This design was run with a modified .lib file in place of the original IHP SG13G2 PDK's. Gate delays, capacitances and power were changed (see the excerpt below), so these are not the results of the original IHP SG13G2. The PDK's .lef, .gds and wire RC files are unchanged.

**src/rtl/valve_sequencer_if.sv**
```systemverilog
// Signal bundle between the level sensors / water_level FSM and the valve sequencer.
interface valve_sequencer_if;
  logic [3:1] s_raw;
  logic [3:1] s_db;
  logic [3:0] req;
  logic [3:0] valve;
  logic       fault;
  logic       fault_clr;
  logic       busy;

  modport master (output s_raw, req, fault_clr, input s_db, valve, fault, busy);
  modport slave  (input s_raw, req, fault_clr, output s_db, valve, fault, busy);
endinterface

```
**src/rtl/valve_sequencer.sv**
```systemverilog
// Debounces the tank level sensors, checks their consistency and paces valve openings
// so that at most one valve opens per GAP_CYCLES window; closes take effect at once.
module valve_sequencer #(
  parameter int DEB_CYCLES = 16,
  parameter int GAP_CYCLES = 8
) (
  input  logic             clk,
  input  logic             reset_n,
  valve_sequencer_if.slave bus
);

  localparam int DW = $clog2(DEB_CYCLES);
  localparam int GW = (GAP_CYCLES > 1) ? $clog2(GAP_CYCLES) : 1;
  localparam logic [DW-1:0] DEB_LAST = DW'(DEB_CYCLES - 1);
  localparam logic [GW-1:0] GAP_LOAD = GW'(GAP_CYCLES - 1);

  typedef enum logic [1:0] {RUN, GAP, FAULT} state_t;

  logic [3:1]    sync_p0, sync_p1, s_db_r;
  logic [DW-1:0] deb_cnt [3:1];

  state_t        state, state_n;
  logic [3:0]    valve_r, valve_n;
  logic          fault_r, fault_n;
  logic          busy_r, busy_n;
  logic [GW-1:0] gap_cnt, gap_n;
  logic          invalid;
  logic [3:0]    tgt, pending, first;

  // Stage p0/p1: two-flop synchroniser, then per-bit run-length debounce
  always_ff @(posedge clk or negedge reset_n) begin
    if (!reset_n) begin
      sync_p0 <= '0;
      sync_p1 <= '0;
      s_db_r  <= '0;
      for (int i = 1; i <= 3; i++) deb_cnt[i] <= '0;
    end else begin
      sync_p0 <= bus.s_raw;
      sync_p1 <= sync_p0;
      for (int i = 1; i <= 3; i++) begin
        if (sync_p1[i] != s_db_r[i]) begin
          if (deb_cnt[i] == DEB_LAST) begin
            s_db_r[i]  <= ~s_db_r[i];
            deb_cnt[i] <= '0;
          end else begin
            deb_cnt[i] <= deb_cnt[i] + 1'b1;
          end
        end else begin
          deb_cnt[i] <= '0;
        end
      end
    end
  end

  // Levels must fill bottom-up: a higher sensor wet above a dry lower one is a fault
  assign invalid = (s_db_r[3] & ~s_db_r[2]) | (s_db_r[2] & ~s_db_r[1]);
  assign tgt     = bus.req & {4{~fault_r}};
  assign pending = tgt & ~valve_r;
  assign first   = pending & (~pending + 4'd1);

  // Stage p2: sequencer state and registered valve/fault/busy outputs
  always_ff @(posedge clk or negedge reset_n) begin
    if (!reset_n) begin
      state   <= RUN;
      valve_r <= '0;
      fault_r <= 1'b0;
      busy_r  <= 1'b0;
      gap_cnt <= '0;
    end else begin
      state   <= state_n;
      valve_r <= valve_n;
      fault_r <= fault_n;
      busy_r  <= busy_n;
      gap_cnt <= gap_n;
    end
  end

  always_comb begin
    state_n = state;
    valve_n = valve_r & tgt;
    fault_n = fault_r;
    gap_n   = gap_cnt;
    unique case (state)
      RUN: begin
        if (invalid) begin
          state_n = FAULT;
          fault_n = 1'b1;
          valve_n = '0;
          gap_n   = '0;
        end else if (pending != 4'd0) begin
          valve_n = valve_n | first;
          gap_n   = GAP_LOAD;
          if (GAP_CYCLES > 1) state_n = GAP;
        end
      end
      GAP: begin
        if (invalid) begin
          state_n = FAULT;
          fault_n = 1'b1;
          valve_n = '0;
          gap_n   = '0;
        end else begin
          gap_n = gap_cnt - 1'b1;
          if (gap_cnt == GW'(1)) state_n = RUN;
        end
      end
      FAULT: begin
        valve_n = '0;
        gap_n   = '0;
        fault_n = 1'b1;
        if (bus.fault_clr && !invalid) begin
          state_n = RUN;
          fault_n = 1'b0;
        end
      end
      default: state_n = RUN;
    endcase
    busy_n = ~fault_n & (|(bus.req & ~valve_n));
  end

  assign bus.s_db  = s_db_r;
  assign bus.valve = valve_r;
  assign bus.fault = fault_r;
  assign bus.busy  = busy_r;

endmodule

```
**src/flat_wrapper.sv**
```systemverilog
// flat-port wrapper written by rule: the top's interface ports become plain ports
module valve_sequencer_flat 
#(
  parameter int DEB_CYCLES = 16,
  parameter int GAP_CYCLES = 8
)
  (clk, reset_n, bus_s_raw, bus_req, bus_fault_clr, bus_s_db, bus_valve, bus_fault, bus_busy);
  valve_sequencer_if bus_i ();
  input  logic clk;
  input  logic reset_n;
  input wire logic [$bits(bus_i.s_raw)-1:0] bus_s_raw;
  input wire logic [$bits(bus_i.req)-1:0] bus_req;
  input wire logic [$bits(bus_i.fault_clr)-1:0] bus_fault_clr;
  output wire logic [$bits(bus_i.s_db)-1:0] bus_s_db;
  output wire logic [$bits(bus_i.valve)-1:0] bus_valve;
  output wire logic [$bits(bus_i.fault)-1:0] bus_fault;
  output wire logic [$bits(bus_i.busy)-1:0] bus_busy;
  assign bus_i.s_raw = bus_s_raw;
  assign bus_i.req = bus_req;
  assign bus_i.fault_clr = bus_fault_clr;
  assign bus_s_db = bus_i.s_db;
  assign bus_valve = bus_i.valve;
  assign bus_fault = bus_i.fault;
  assign bus_busy = bus_i.busy;
  valve_sequencer #(.DEB_CYCLES(DEB_CYCLES), .GAP_CYCLES(GAP_CYCLES)) u_core (.clk(clk), .reset_n(reset_n), .bus(bus_i));
endmodule
```
**config.mk**
```make
export PLATFORM = ihp-sg13g2
export DESIGN_NAME = valve_sequencer_flat
export DESIGN_NICKNAME = d
export VERILOG_FILES = /design/src/rtl/valve_sequencer_if.sv /design/src/rtl/valve_sequencer.sv /design/src/flat_wrapper.sv
export SDC_FILE = /design/constraint.sdc
export NUM_CORES = 1
export LEC_CHECK = 0
export ABC_AREA = 1
export BUFFER_PORTS_ARGS = -buffer_cell sg13g2_buf_2
export CAP_MARGIN = 20
export CORE_ASPECT_RATIO = 0.75
export CORE_MARGIN = 17
export CORE_UTILIZATION = 45
export CTS_CLUSTER_DIAMETER = 50
export DETAILED_ROUTE_END_ITERATION = 10
export LIB_FILES = /design/modified/sg13g2_stdcell_typ_1p20V_25C.lib
export PLACE_DENSITY_LB_ADDON = 0.1
export SLEW_MARGIN = 20
export SYNTH_ARGS = -nofsm -noshare
export SYNTH_HDL_FRONTEND = slang
export SYNTH_SLANG_ARGS = --single-unit
export TNS_END_PERCENT = 1
```
**constraint.sdc**
```tcl
create_clock -name clk -period 1.7 [get_ports clk]
set_input_delay 0.425 -clock clk [delete_from_list [all_inputs] [get_ports clk]]
set_output_delay 0.425 -clock clk [all_outputs]
set_load 0.02 [all_outputs]
```
**ihp-sg13g2_excerpts/config.mk**
```make
# Excerpt of ihp-sg13g2/config.mk
# A value set with ?= is a default, which the design's own settings replace.
export DONT_USE_CELLS += \
sg13g2_lgcp_1 \
sg13g2_sighold \
sg13g2_slgcp_1 \
sg13g2_dfrbp_2
export IO_PLACER_V ?= Metal2
export IO_PLACER_H ?= Metal3
export MIN_ROUTING_LAYER    ?= Metal2
export MAX_ROUTING_LAYER    ?= Metal5
```
**ihp-sg13g2_excerpts/tech.lef**
```lef
# Excerpt of ihp-sg13g2/lef/sg13g2_tech.lef
LAYER Metal1
  TYPE ROUTING ;
  DIRECTION HORIZONTAL ;
  PITCH 0.42 ;
  WIDTH 0.16 ;
END Metal1
LAYER Metal2
  TYPE ROUTING ;
  DIRECTION VERTICAL ;
  PITCH 0.48 ;
  WIDTH 0.20 ;
END Metal2
LAYER Metal3
  TYPE ROUTING ;
  DIRECTION HORIZONTAL ;
  PITCH 0.42 ;
  WIDTH 0.20 ;
END Metal3
LAYER Metal4
  TYPE ROUTING ;
  DIRECTION VERTICAL ;
  PITCH 0.48 ;
  WIDTH 0.20 ;
END Metal4
LAYER Metal5
  TYPE ROUTING ;
  DIRECTION HORIZONTAL ;
  PITCH 0.42 ;
  WIDTH 0.20 ;
END Metal5
# Excerpt of ihp-sg13g2/lef/sg13g2_stdcell.lef
SITE CoreSite
  CLASS CORE ;
  SIZE 0.48 BY 3.78 ;
END CoreSite
```
**ihp-sg13g2_excerpts/setRC.tcl**
```tcl
# Excerpt of ihp-sg13g2/setRC.tcl
# Resistance in kohm and capacitance in pF, per um of wire. Final timing uses extracted values instead.
set_layer_rc -layer Metal2 -resistance 2.53519E-03 -capacitance 1.69121E-04
set_layer_rc -layer Metal3 -resistance 1.54329E-03 -capacitance 1.82832E-04
set_layer_rc -layer Metal4 -resistance 6.31424E-04 -capacitance 1.66454E-04
set_layer_rc -layer Metal5 -resistance 6.84051E-04 -capacitance 8.57431E-05
set_wire_rc -signal -resistance 2.07259E-03 -capacitance 1.73072E-04
set_wire_rc -clock -resistance 2.48603E-03 -capacitance 1.44812E-04
```
**ihp-sg13g2_excerpts/modified/cells.lib**
```liberty
/* modified .lib: these are not the original PDK's values */
/* An excerpt, not the whole library; the values are the modified ones that the flow read. It holds,
   for a selection of cell families, the type with the most total area after synthesis (run 1). It
   also covers part of the worst setup path after layout (run 1). Delay tables are given for some
   arcs of that path, cut to the rows and columns near its slews and loads. Of an arc's conditions,
   only those that set its delay on the path are kept. The other tables are samples, cut to their
   first index points. Everything else is left out. */
/* /design/modified/sg13g2_stdcell_typ_1p20V_25C.lib (modified) */
library (sg13g2_stdcell_typ_1p20V_25C) {
  delay_model : table_lookup;
  capacitive_load_unit (1,pf);
  leakage_power_unit : "1pW";
  time_unit : "1ns";
  voltage_unit : "1V";
  nom_voltage : 1.2;
  power_lut_template (POWER_7x7ds1) {
    variable_1 : input_transition_time;
    variable_2 : total_output_net_capacitance;
  }
  lu_table_template (TIMING_DELAY_7x7ds1) {
    variable_1 : input_net_transition;
    variable_2 : total_output_net_capacitance;
  }
  power_lut_template (passive_POWER_7x1ds1) {
    variable_1 : input_transition_time;
  }
  cell (sg13g2_a21oi_1) {
    area : 9.072;
    cell_leakage_power : 72.1205;
    pin (Y) {
      direction : "output";
      function : "!((A1*A2)+B1)";
      timing () {
        related_pin : "B1";
        timing_sense : negative_unate;
        timing_type : combinational;
        when : "(A1 * !A2)";
        cell_fall (TIMING_DELAY_7x7ds1) {
          index_1 ("0.0186, 0.0966, 0.174");
          index_2 ("0.001, 0.0234");
          values ( \
            "0.0140245, 0.0468425", \
            "0.0277506, 0.0759295", \
            "0.0350547, 0.097662" \
          );
        }
      }
    }
    pin (A1) {
      direction : "input";
      capacitance : 0.00355643;
      rise_capacitance : 0.00352339;
      fall_capacitance : 0.00358947;
    }
    pin (A2) {
      direction : "input";
      capacitance : 0.0035984;
      rise_capacitance : 0.00365307;
      fall_capacitance : 0.00354373;
    }
    pin (B1) {
      direction : "input";
      capacitance : 0.00339638;
      rise_capacitance : 0.00347958;
      fall_capacitance : 0.00331319;
    }
  }
  cell (sg13g2_and2_2) {
    area : 10.8864;
    cell_leakage_power : 166.153;
    pin (X) {
      direction : "output";
      function : "(A*B)";
      timing () {
        related_pin : "A";
        timing_sense : positive_unate;
        timing_type : combinational;
        cell_rise (TIMING_DELAY_7x7ds1) {
          index_1 ("0.0186, 0.0966, 0.174");
          index_2 ("0.001, 0.0468");
          values ( \
            "0.05089, 0.0991423", \
            "0.073434, 0.122208", \
            "0.0895695, 0.139524" \
          );
        }
      }
    }
    pin (A) {
      direction : "input";
      capacitance : 0.00271634;
      rise_capacitance : 0.00272062;
      fall_capacitance : 0.00271205;
    }
    pin (B) {
      direction : "input";
      capacitance : 0.00273195;
      rise_capacitance : 0.00279421;
      fall_capacitance : 0.00266968;
    }
  }
  cell (sg13g2_buf_2) {
    area : 9.072;
    pin (X) {
      direction : "output";
      function : "A";
      timing () {
        related_pin : "A";
        timing_sense : positive_unate;
        timing_type : combinational;
        cell_fall (TIMING_DELAY_7x7ds1) {
          index_1 ("0.0186, 0.0966");
          index_2 ("0.001, 0.0468");
          values ( \
            "0.0341867, 0.0686381", \
            "0.0545041, 0.0896834" \
          );
        }
      }
    }
    pin (A) {
      direction : "input";
      capacitance : 0.0028288;
      rise_capacitance : 0.00287604;
      fall_capacitance : 0.00278156;
    }
  }
  cell (sg13g2_dfrbpq_1) {
    area : 48.9888;
    cell_leakage_power : 229.732;
    pin (Q) {
      direction : "output";
      function : "IQ";
      timing () {
        related_pin : "CLK";
        timing_sense : non_unate;
        timing_type : rising_edge;
        cell_rise (TIMING_DELAY_7x7ds1) {
          index_1 ("0.0186, 0.0966");
          index_2 ("0.001, 0.0234, 0.039");
          values ( \
            "0.165691, 0.234849, 0.280764", \
            "0.205516, 0.275284, 0.321322" \
          );
        }
      }
    }
    pin (CLK) {
      direction : "input";
      capacitance : 0.00279738;
      rise_capacitance : 0.00299904;
      fall_capacitance : 0.0025621;
      internal_power () {
        rise_power (passive_POWER_7x1ds1) {
          index_1 ("0.0186, 0.0966, 0.174");
          values ( \
            "0.0112677, 0.0108737, 0.0109006" \
          );
        }
      }
    }
    pin (D) {
      direction : "input";
      capacitance : 0.00143382;
      rise_capacitance : 0.00142363;
      fall_capacitance : 0.00144402;
    }
    pin (RESET_B) {
      direction : "input";
      capacitance : 0.00513753;
      rise_capacitance : 0.00514756;
      fall_capacitance : 0.00512916;
    }
    ff (IQ,IQN) {
      clear : "RESET_B'";
      clocked_on : "CLK";
      next_state : "D";
    }
  }
  cell (sg13g2_inv_1) {
    area : 5.4432;
    cell_leakage_power : 56.7029;
    pin (Y) {
      direction : "output";
      function : "!(A)";
      timing () {
        related_pin : "A";
        timing_sense : negative_unate;
        timing_type : combinational;
        cell_rise (TIMING_DELAY_7x7ds1) {
          index_1 ("0.0186, 0.0966");
          index_2 ("0.001, 0.0234");
          values ( \
            "0.0178913, 0.0738603", \
            "0.0346551, 0.11082" \
          );
        }
      }
      internal_power () {
        related_pin : "A";
        rise_power (POWER_7x7ds1) {
          index_1 ("0.0186, 0.0966");
          index_2 ("0.001, 0.0234");
          values ( \
            "0.0012147, 0.00156202", \
            "0.00121434, 0.00136868" \
          );
        }
      }
    }
    pin (A) {
      direction : "input";
      capacitance : 0.00240866;
      rise_capacitance : 0.00245213;
      fall_capacitance : 0.0023652;
    }
  }
  cell (sg13g2_mux2_1) {
    area : 18.144;
    cell_leakage_power : 162.584;
    pin (X) {
      direction : "output";
      function : "(!S*A0)+(S*A1)";
      timing () {
        related_pin : "A0";
        timing_sense : positive_unate;
        timing_type : combinational;
        cell_rise (TIMING_DELAY_7x7ds1) {
          index_1 ("0.0186, 0.0966, 0.174");
          index_2 ("0.001, 0.0234");
          values ( \
            "0.068431, 0.1296", \
            "0.0991918, 0.160649", \
            "0.120124, 0.182355" \
          );
        }
      }
    }
    pin (A0) {
      direction : "input";
      capacitance : 0.00278055;
      rise_capacitance : 0.00282301;
      fall_capacitance : 0.00273808;
    }
    pin (A1) {
      direction : "input";
      capacitance : 0.00288461;
      rise_capacitance : 0.0029269;
      fall_capacitance : 0.00284232;
    }
    pin (S) {
      direction : "input";
      capacitance : 0.00505031;
      rise_capacitance : 0.00509659;
      fall_capacitance : 0.00500403;
    }
  }
  cell (sg13g2_nand2_1) {
    area : 7.2576;
    cell_leakage_power : 38.9979;
    pin (Y) {
      direction : "output";
      function : "!(A*B)";
    }
    pin (A) {
      direction : "input";
      capacitance : 0.00245304;
      rise_capacitance : 0.00248849;
      fall_capacitance : 0.00241759;
    }
    pin (B) {
      direction : "input";
      capacitance : 0.0025314;
      rise_capacitance : 0.00263163;
      fall_capacitance : 0.00243117;
    }
  }
  cell (sg13g2_nand3_1) {
    area : 9.072;
    pin (Y) {
      direction : "output";
      function : "!(A*B*C)";
      timing () {
        related_pin : "A";
        timing_sense : negative_unate;
        timing_type : combinational;
        cell_fall (TIMING_DELAY_7x7ds1) {
          index_1 ("0.0186, 0.0966");
          index_2 ("0.001, 0.0234, 0.039");
          values ( \
            "0.0395366, 0.162219, 0.245975", \
            "0.0624785, 0.195373, 0.279607" \
          );
        }
      }
    }
    pin (A) {
      direction : "input";
      capacitance : 0.0024478;
      rise_capacitance : 0.00247838;
      fall_capacitance : 0.00241723;
    }
    pin (B) {
      direction : "input";
      capacitance : 0.00255807;
      rise_capacitance : 0.00264767;
      fall_capacitance : 0.00246846;
    }
    pin (C) {
      direction : "input";
      capacitance : 0.00253229;
      rise_capacitance : 0.00263521;
      fall_capacitance : 0.00242938;
    }
  }
  cell (sg13g2_nor2_1) {
    area : 7.2576;
    cell_leakage_power : 45.6079;
    pin (Y) {
      direction : "output";
      function : "!(A+B)";
      internal_power () {
        related_pin : "B";
        rise_power (POWER_7x7ds1) {
          index_1 ("0.0186, 0.0966, 0.174");
          index_2 ("0.001, 0.0234, 0.039");
          values ( \
            "0.00128822, 0.00152917, 0.00153061", \
            "0.00124011, 0.00138309, 0.00140357", \
            "0.00132898, 0.00137033, 0.00138131" \
          );
        }
      }
    }
    pin (A) {
      direction : "input";
      capacitance : 0.00361841;
      rise_capacitance : 0.00358449;
      fall_capacitance : 0.00365232;
    }
    pin (B) {
      direction : "input";
      capacitance : 0.00347368;
      rise_capacitance : 0.0035614;
      fall_capacitance : 0.00338595;
    }
  }
  cell (sg13g2_nor3_1) {
    area : 9.072;
    pin (Y) {
      direction : "output";
      function : "!(A+B+C)";
      timing () {
        related_pin : "C";
        timing_sense : negative_unate;
        timing_type : combinational;
        cell_fall (TIMING_DELAY_7x7ds1) {
          index_1 ("0.0186, 0.0966, 0.174");
          index_2 ("0.001, 0.0234");
          values ( \
            "0.015273, 0.0469165", \
            "0.030351, 0.0764435", \
            "0.0382786, 0.0984237" \
          );
        }
      }
    }
    pin (A) {
      direction : "input";
      capacitance : 0.00358307;
      rise_capacitance : 0.00353445;
      fall_capacitance : 0.00363167;
    }
    pin (B) {
      direction : "input";
      capacitance : 0.00359649;
      rise_capacitance : 0.00358505;
      fall_capacitance : 0.00360794;
    }
    pin (C) {
      direction : "input";
      capacitance : 0.00344952;
      rise_capacitance : 0.00354165;
      fall_capacitance : 0.00335739;
    }
  }
  cell (sg13g2_or2_1) {
    area : 9.072;
    cell_leakage_power : 89.6181;
    pin (X) {
      direction : "output";
      function : "(A+B)";
      timing () {
        related_pin : "A";
        timing_sense : positive_unate;
        timing_type : combinational;
        cell_rise (TIMING_DELAY_7x7ds1) {
          index_1 ("0.0186, 0.0966");
          index_2 ("0.001, 0.0234, 0.039");
          values ( \
            "0.0529847, 0.115001, 0.155828", \
            "0.0879186, 0.150426, 0.191303" \
          );
        }
      }
    }
    pin (A) {
      direction : "input";
      capacitance : 0.00212313;
      rise_capacitance : 0.002115;
      fall_capacitance : 0.00213124;
    }
    pin (B) {
      direction : "input";
      capacitance : 0.00197552;
      rise_capacitance : 0.00202011;
      fall_capacitance : 0.00193093;
    }
  }
  cell (sg13g2_xnor2_1) {
    area : 14.5152;
    cell_leakage_power : 87.6452;
    pin (Y) {
      direction : "output";
      function : "!(A^B)";
      timing () {
        related_pin : "A";
        timing_sense : non_unate;
        timing_type : combinational;
        cell_rise (TIMING_DELAY_7x7ds1) {
          index_1 ("0.0186, 0.0966, 0.174");
          index_2 ("0.001, 0.0234");
          values ( \
            "0.041341, 0.141675", \
            "0.0622727, 0.166123", \
            "0.0752759, 0.187239" \
          );
        }
      }
    }
    pin (A) {
      direction : "input";
      capacitance : 0.00573423;
      rise_capacitance : 0.00576808;
      fall_capacitance : 0.00570037;
    }
    pin (B) {
      direction : "input";
      capacitance : 0.00519008;
      rise_capacitance : 0.0052118;
      fall_capacitance : 0.00516835;
    }
  }
}
```
Results with the modified .lib:
# Use of the excerpt's cells after synthesis (run 1)
# synth_cell_usage
lib_cell,n,total_area_um2
dfrbpq_1,32,1567.6
nor2_1,31,225.0
nor3_1,15,136.1
inv_1,21,114.3
a21oi_1,11,99.8
nand2_1,10,72.6
xnor2_1,4,58.1
mux2_1,2,36.3
and2_2,1,10.9
nand3_1,1,9.1
or2_1,1,9.1
types not in the excerpt (9),19,214.1
all cells,148,2552.9

# Worst setup path after layout (run 1), arc by arc
# Loads are pin plus wire capacitance. Wire resistance can move a delay away from a plain table lookup.
# layout_launch
kind,in2reg
port_arrival_ns,0.4250
# layout_arcs
lib_cell,arc,edges,wire_delay_in_ns,in_slew_ns,fanout,load_cap_pF,arc_delay_ns
buf_2,A -> X,fall -> fall,0.0000,0.0001,1,0.0029,0.0308
inv_1,A -> Y,fall -> rise,0.0000,0.0099,3,0.0144,0.0481
nor3_1,C -> Y,rise -> fall,0.0001,0.0544,1,0.0074,0.0332
nor3_2,B -> Y,fall -> rise,0.0000,0.0402,3,0.0133,0.0812
nand3_1,A -> Y,rise -> fall,0.0002,0.0742,2,0.0115,0.1166
a21oi_2,B1 -> Y,fall -> rise,0.0001,0.1078,2,0.0144,0.0704
nor2_2,B -> Y,rise -> fall,0.0002,0.0589,6,0.0291,0.0479
nor2_1,B -> Y,fall -> rise,0.0003,0.0397,1,0.0057,0.0447
a21oi_1,B1 -> Y,rise -> fall,0.0001,0.0434,1,0.0028,0.0214
# layout_path_end
t_arrival_ns,0.9204
t_required_ns,1.6920
setup_slack_ns,0.7716

Results with the modified .lib:
==> results.json, run 1 <==
{
  "finalHoldViolCount": 0,
  "vias_per_cell": 5.55,
  "rsz0062_at_grt": "false",
  "portBuffers": 18,
  "area_growth_syn_to_layout_pct": 12.7,
  "whs_ns": 0.202,
  "synth_seq_area_share_pct": 61.4,
  "post-place-ws_ns": 0.647,
  "status": "completed",
  "syn_inst": 148,
  "cp.required_ns": 1.69,
  "synth_top_area_cell": "dfrbpq_1",
  "cts-root-buf": "buf_4",
  "end_kind": "flop",
  "power_mw": 1.70,
  "yosys.cell_count.top_type": "dfrbpq_1",
  "antenna_cells": 0,
  "drv_fanout": 0,
  "worst_ep_arrival_time_ns": 0.92,
  "drtIter0Drc": 37,
  "post_synth.cell_area_avg_um2": 17.2,
  "period_share_pct": 54.6,
  "utilization_pct": 55.0,
  "gp_congestion": 0.472,
  "finalWirelength_mm": 3.72,
  "place_area_mm2": 0.00275,
  "setup_ws_ns": 0.772,
  "slew_viol_final": 0,
  "initial_core_util_pct": 48.9,
  "cts_buffers": 9,
  "ant_nets": 0,
  "ctsResizeCount": 0,
  "ys_types": 20,
  "syn-cell-area_mm2": 0.00255,
  "yosys-top-cells-count": "dfrbpq_1 (32), nor2_1 (31), inv_1 (21)",
  "p_leak_nw": 73.5,
  "synth_top_cell_area_share_pct": 61.4,
  "cts-htree-levels": 3,
  "die_area_mm2": 0.0120,
  "clk_path_buf_depth": 2,
  "worstPathMaxFanout": 6,
  "antenna_found_initial": 0,
  "comb_power_share_pct": 12.0,
  "hold_buffers": 0,
  "syn_nets": 158,
  "nets": 191,
  "vdd_ir_drop_max_mv": 2.72,
  "dp.cells": 170,
  "p_int_mw": 1.35,
  "yosys_most_used_dff": "dfrbpq_1",
  "grtUsageTotal_pct": 5.09,
  "hold_class": "flop to flop",
  "ys_ff_latch": 32,
  "setup_viol": 0,
  "cts_setup_buffers": 0,
  "cts_tree": "done",
  "seqPwrFrac_pct": 70.2,
  "slew_headroom_pct": 92.6,
  "fin_area_mm2": 0.00288,
  "cap_violations": 0,
  "ys.warnings.count": 1,
  "clock_power_share_pct": 17.7,
  "dr.pass1.iters": 4,
  "rows": 16,
  "grt_overflow": 0,
  "tns_ns": 0,
  "pin_count": 19,
  "path_class": "primary input to flop",
  "fin_cells": 179,
  "die_w_um": 121,
  "startpoint_type": "primary input",
  "tightest_slew_ns": 0.185,
  "cts.sinks": 32,
  "drc": 0,
  "grt_pass1_wl_mm": 6.32,
  "grt_max_degree": 9,
  "via_count": 993,
  "post_drt_wl_per_cell_um": 20.8,
  "min_period_ns": 0.928,
  "drive_gt1_share_pct": 20.1,
  "clock_latency_ns": 0.12,
  "fin_worst_skew_ns": 0.00305,
  "grt_pass1_vias": 1080,
  "clk_pin_slew_ns": 0.02,
  "power.density_mw_per_mm2": 593,
  "coreArea_mm2": 0.00523,
  "switching_share_pct": 20.6,
  "synth_area_leaders": "dfrbpq_1 (61%), nor2_1 (8.8%), nor3_1 (5.3%)",
  "netSwitchingPower_mw": 0.351,
  "dp_hpwl_mm": 2.74,
  "fmax_mhz": 1080,
  "taps": 0,
  "chipHeight_um": 99.2
}
logic make-up after synthesis:
family,after synthesis,share of synthesized area [%]
XOR/XNOR,5,2.84
multiplexers,3,2.20
AND/OR/NAND/NOR,74,24.1
flip-flops,32,61.4
AO/OA/AOI/OAI,13,4.98
buffers and inverters,21,4.48
state kept, by name, indices dropped and copies added (netlist names):
signal            cells
u_core.sync_p1        3
u_core.deb_cnt       12
u_core.state          2
u_core.sync_p0        3
u_core.bus.fault      1
u_core.bus.s_db       3
u_core.bus.busy       1
u_core.gap_cnt        3
u_core.bus.valve      4
power by group through the flow:
stage	logic [mW]	clock network, mW	registers [mW]
after global routing	0.242	0.351	1.20
after CTS	0.209	0.314	1.20
after floorplan	0.135	0	1.20
after global placement	0.195	0	1.20
final	0.205	0.302	1.20
after detailed placement	0.206	0	1.20
worst paths after layout:
kind	startpoint	endpoint	slack, ns	depth (start not counted)
min reg2reg	u_core.sync_p0[3]$_DFF_PN0_	u_core.sync_p1[3]$_DFF_PN0_	0.20	0
min in group asynchronous	reset_n	u_core.bus.valve[0]$_DFF_PN0_	0.50	1
max in group asynchronous	reset_n	u_core.deb_cnt[2]$_DFF_PN0_	0.93	3
max reg2reg	u_core.bus.s_db[2]$_DFFE_PN0P_	u_core.gap_cnt[1]$_DFFE_PN0P_	0.85	8
max	bus_req[0]	u_core.gap_cnt[1]$_DFFE_PN0P_	0.77	9
min	u_core.sync_p0[3]$_DFF_PN0_	u_core.sync_p1[3]$_DFF_PN0_	0.20	0
cell type report:
type | instances | area [um2]
clock buffer | 9 | 131
sequential | 32 | 1570
multi-input combinational | 95 | 871
timing repair buffer | 22 | 192
inverter | 21 | 114
fill | 297 | 2350
routing by layer:
layer / part of all wire [%] / track usage [%] / vias to the layer above / wire length, um
Metal5: 0 / 0 / - / 0
Metal4: 1.7 / 0 / 0 / 65
Metal3: 46 / 8.56 / 16 / 1700
Metal2: 52 / 12.3 / 421 / 1950
Metal1: - / - / 556 / -
layout by cell type (no fill, tap or decap):
master	n
dfrbpq_1	32
nor2_1	31
inv_1	21
buf_2	18
nor3_1	15
a21oi_1	11
nand2_1	10
buf_4	9
nor2b_1	7
nor2_2	5
xnor2_1	4
buf_1	4
mux2_1	2
and2_2	1
nor3_2	1
nand2b_1	1
and2_1	1
or2_1	1
nand3_1	1
mux2_2	1
a21oi_2	1
xor2_1	1
a21o_1	1
critical path: stages:
cell and delay [ns]:
buf_2 0.03, inv_1 0.05, nor3_1 0.03, nor3_2 0.08
nand3_1 0.12, a21oi_2 0.07, nor2_2 0.05, nor2_1 0.04
a21oi_1 0.02
Note: power is estimated with default switching activity, not from simulation.
==> run 2: changes to the inputs <==
==> constraint.sdc (replaced) <==
create_clock -name clk -period 0.8 [get_ports clk]
set_input_delay 0.2 -clock clk [delete_from_list [all_inputs] [get_ports clk]]
set_output_delay 0.2 -clock clk [all_outputs]
set_load 0.02 [all_outputs]
Results with the modified .lib:
==> run 2 against run 1 <==
  * Via count grew 6.5%
  * Die area unchanged
  * Clock skew decreased by 0.00054 ns
  * Utilization is 4.9 points higher
  * Sequential share of layout area shrank 4.2 points
  * Global-route usage barely moved
  * Worst setup slack worse by 0.75 ns
  * Wire length rose by 6.3%
  * Cell count up 16%
  * Sequential power up 110%
==> results.json, run 2 (synthesis gave the netlist of run 1 again) <==
{
  "status": "completed",
  "comb_power_share_pct": 13.2,
  "dr.pass1.iters": 4,
  "drtIter0Drc": 21,
  "rsz0062_at_grt": "true",
  "clk_path_buf_depth": 2,
  "die_area_mm2": 0.0120,
  "grt_pass1_wl_mm": 6.59,
  "initial_core_util_pct": 48.9,
  "pin_count": 19,
  "setup_viol": 0,
  "tns_ns": 0,
  "grt_pass1_vias": 1174,
  "timing.rr.start": "u_core.bus.s_db[2]$_DFFE_PN0P_",
  "chipHeight_um": 99.2,
  "cts_buffers": 9,
  "rows": 16,
  "largest-register": "u_core.deb_cnt",
  "startpoint_type": "flop",
  "ff2ff_setup_slack_ns": 0.02,
  "cap_violations": 0,
  "power_mw": 3.74,
  "p_leak_nw": 71.0,
  "finalWirelength_mm": 3.96,
  "dp_hpwl_mm": 2.98,
  "grt_overflow": 0,
  "setup_ws_ns": 0.0174,
  "post_drt_wl_per_cell_um": 19.1,
  "cts-htree-levels": 3,
  "post-place-ws_ns": 0.00252,
  "worstPathMaxFanout": 3,
  "nets": 214,
  "cp.required_ns": 0.79,
  "layout_common_cells": "dfrbpq_1 (27), inv_1 (26), nor2_1 (26)",
  "largest_register_ffs": 12,
  "path_class": "flop to flop",
  "vdd_ir_drop_max_mv": 13.9,
  "final_common_cell": "dfrbpq_1",
  "ant_nets": 0,
  "clock_latency_ns": 0.11,
  "hold_start": "bus_s_raw[1]",
  "hold_buffers": 0,
  "grtUsageTotal_pct": 5.11,
  "antenna_cells": 0,
  "coreArea_mm2": 0.00523,
  "period_share_pct": 97.8,
  "clock_power_share_pct": 18.1,
  "drive_gt1_share_pct": 26.1,
  "via_count": 1058,
  "netSwitchingPower_mw": 0.804,
  "taps": 0,
  "p_int_mw": 2.93,
  "startpoint": "u_core.bus.s_db[2]$_DFFE_PN0P_",
  "min_period_ns": 0.783,
  "timing.critical_path.buf_inv": 2,
  "slew_viol_final": 0,
  "end_kind": "flop",
  "portBuffers": 18,
  "crit_chain": "and2_2 > nor2_2 > nor3_2 > nand3_1 > buf_2 > a21oi_2 > buf_1 > nor2_1 > a21o_1",
  "cpPeakStageDelay_ns": 0.20,
  "vias_per_cell": 5.11,
  "grt_max_degree": 9,
  "gp_congestion": 0.474,
  "whs_ns": 0.151,
  "fin_worst_skew_ns": 0.00250,
  "fmax_mhz": 1280,
  "slew_headroom_pct": 93.8,
  "area_growth_syn_to_layout_pct": 22.7,
  "antenna_found_initial": 0,
  "die_w_um": 121,
  "switching_share_pct": 21.5,
  "cts_tree": "done",
  "fillers": 272,
  "clk_pin_slew_ns": 0.02,
  "cp_slowest_cell": "dfrbpq_2",
  "drv_fanout": 0,
  "drc": 0,
  "finalHoldViolCount": 0,
  "critPathTopFamily": "simple AND/OR/NAND/NOR gates",
  "worst_ep_arrival_time_ns": 0.78,
  "tightest_slew_ns": 0.156,
  "power.density_mw_per_mm2": 1190,
  "seqPwrFrac_pct": 68.7,
  "cts.sinks": 32,
  "cts-root-buf": "buf_4",
  "hold_class": "primary input to flop"
}
run 2: changes by cell type in the layout (fill, tap and decap cells not counted), sizes merged:
cell / previous run / this run
inv: 21 / 26
buf: 31 / 54
run 2: per-layer routing:
layer,wire [um],global-route usage [%],part of all wire [%]
Metal5,0,0,0
Metal4,15,0,0.38
Metal3,1800,8.74,45
Metal2,2150,12.1,54
run 2: area by class of cell:
type	instances	area (um2)	share of cell area, %
Timing Repair Buffer	45	365	11.6
Clock inverter	5	27.2	0.869
Clock buffer	9	131	4.17
Inverter	21	114	3.65
Sequential cell	32	1580	50.3
Multi-Input combinational cell	95	918	29.3
run 2: worst register-to-register path: cells and delay by family, from the launching register on:
kind,cells,stage delay (ns)
AO/OA/AOI/OAI,2,0.11
flip-flops,1,0.20
buffers and inverters,2,0.09
AND/OR/NAND/NOR,5,0.25
run 2: through the flow:
step	instances	util, %	cell area, um2
final	207	59.9	3130
after floorplan	148	-	2560
after CTS	197	57.5	3000
after global routing	207	59.9	3130
after global placement	181	54.2	2830
after detailed placement	181	54.2	2830
run 2: power groups by stage:
stage                     Combinational [mW]  Clock, mW  Sequential (mW)
after detailed placement               0.448          0             2.56
after floorplan                        0.287          0             2.56
after CTS                              0.456      0.698             2.55
final                                  0.495      0.675             2.57
after global placement                 0.434          0             2.55
after global routing                   0.568      0.762             2.59
run 2: path summary, 6_finish.rpt:
check / to / depth (start not counted)
setup reg to reg: u_core.state[0]$_DFFE_PN0P_ / 9
hold reg to reg: u_core.sync_p1[1]$_DFF_PN0_ / 0
min in group asynchronous: u_core.deb_cnt[6]$_DFF_PN0_ / 2
hold / removal: u_core.sync_p0[2]$_DFF_PN0_ / 1
max in group asynchronous: u_core.bus.valve[0]$_DFF_PN0_ / 2
setup / recovery: u_core.state[0]$_DFFE_PN0P_ / 9
run 2: what timing repair did:
action                     4_1_cts  5_1_grt
pin swaps                        1        6
setup endpoints to repair        2        6
hold endpoints to repair         0        0
resized for setup                0       15
setup buffers                    2       10
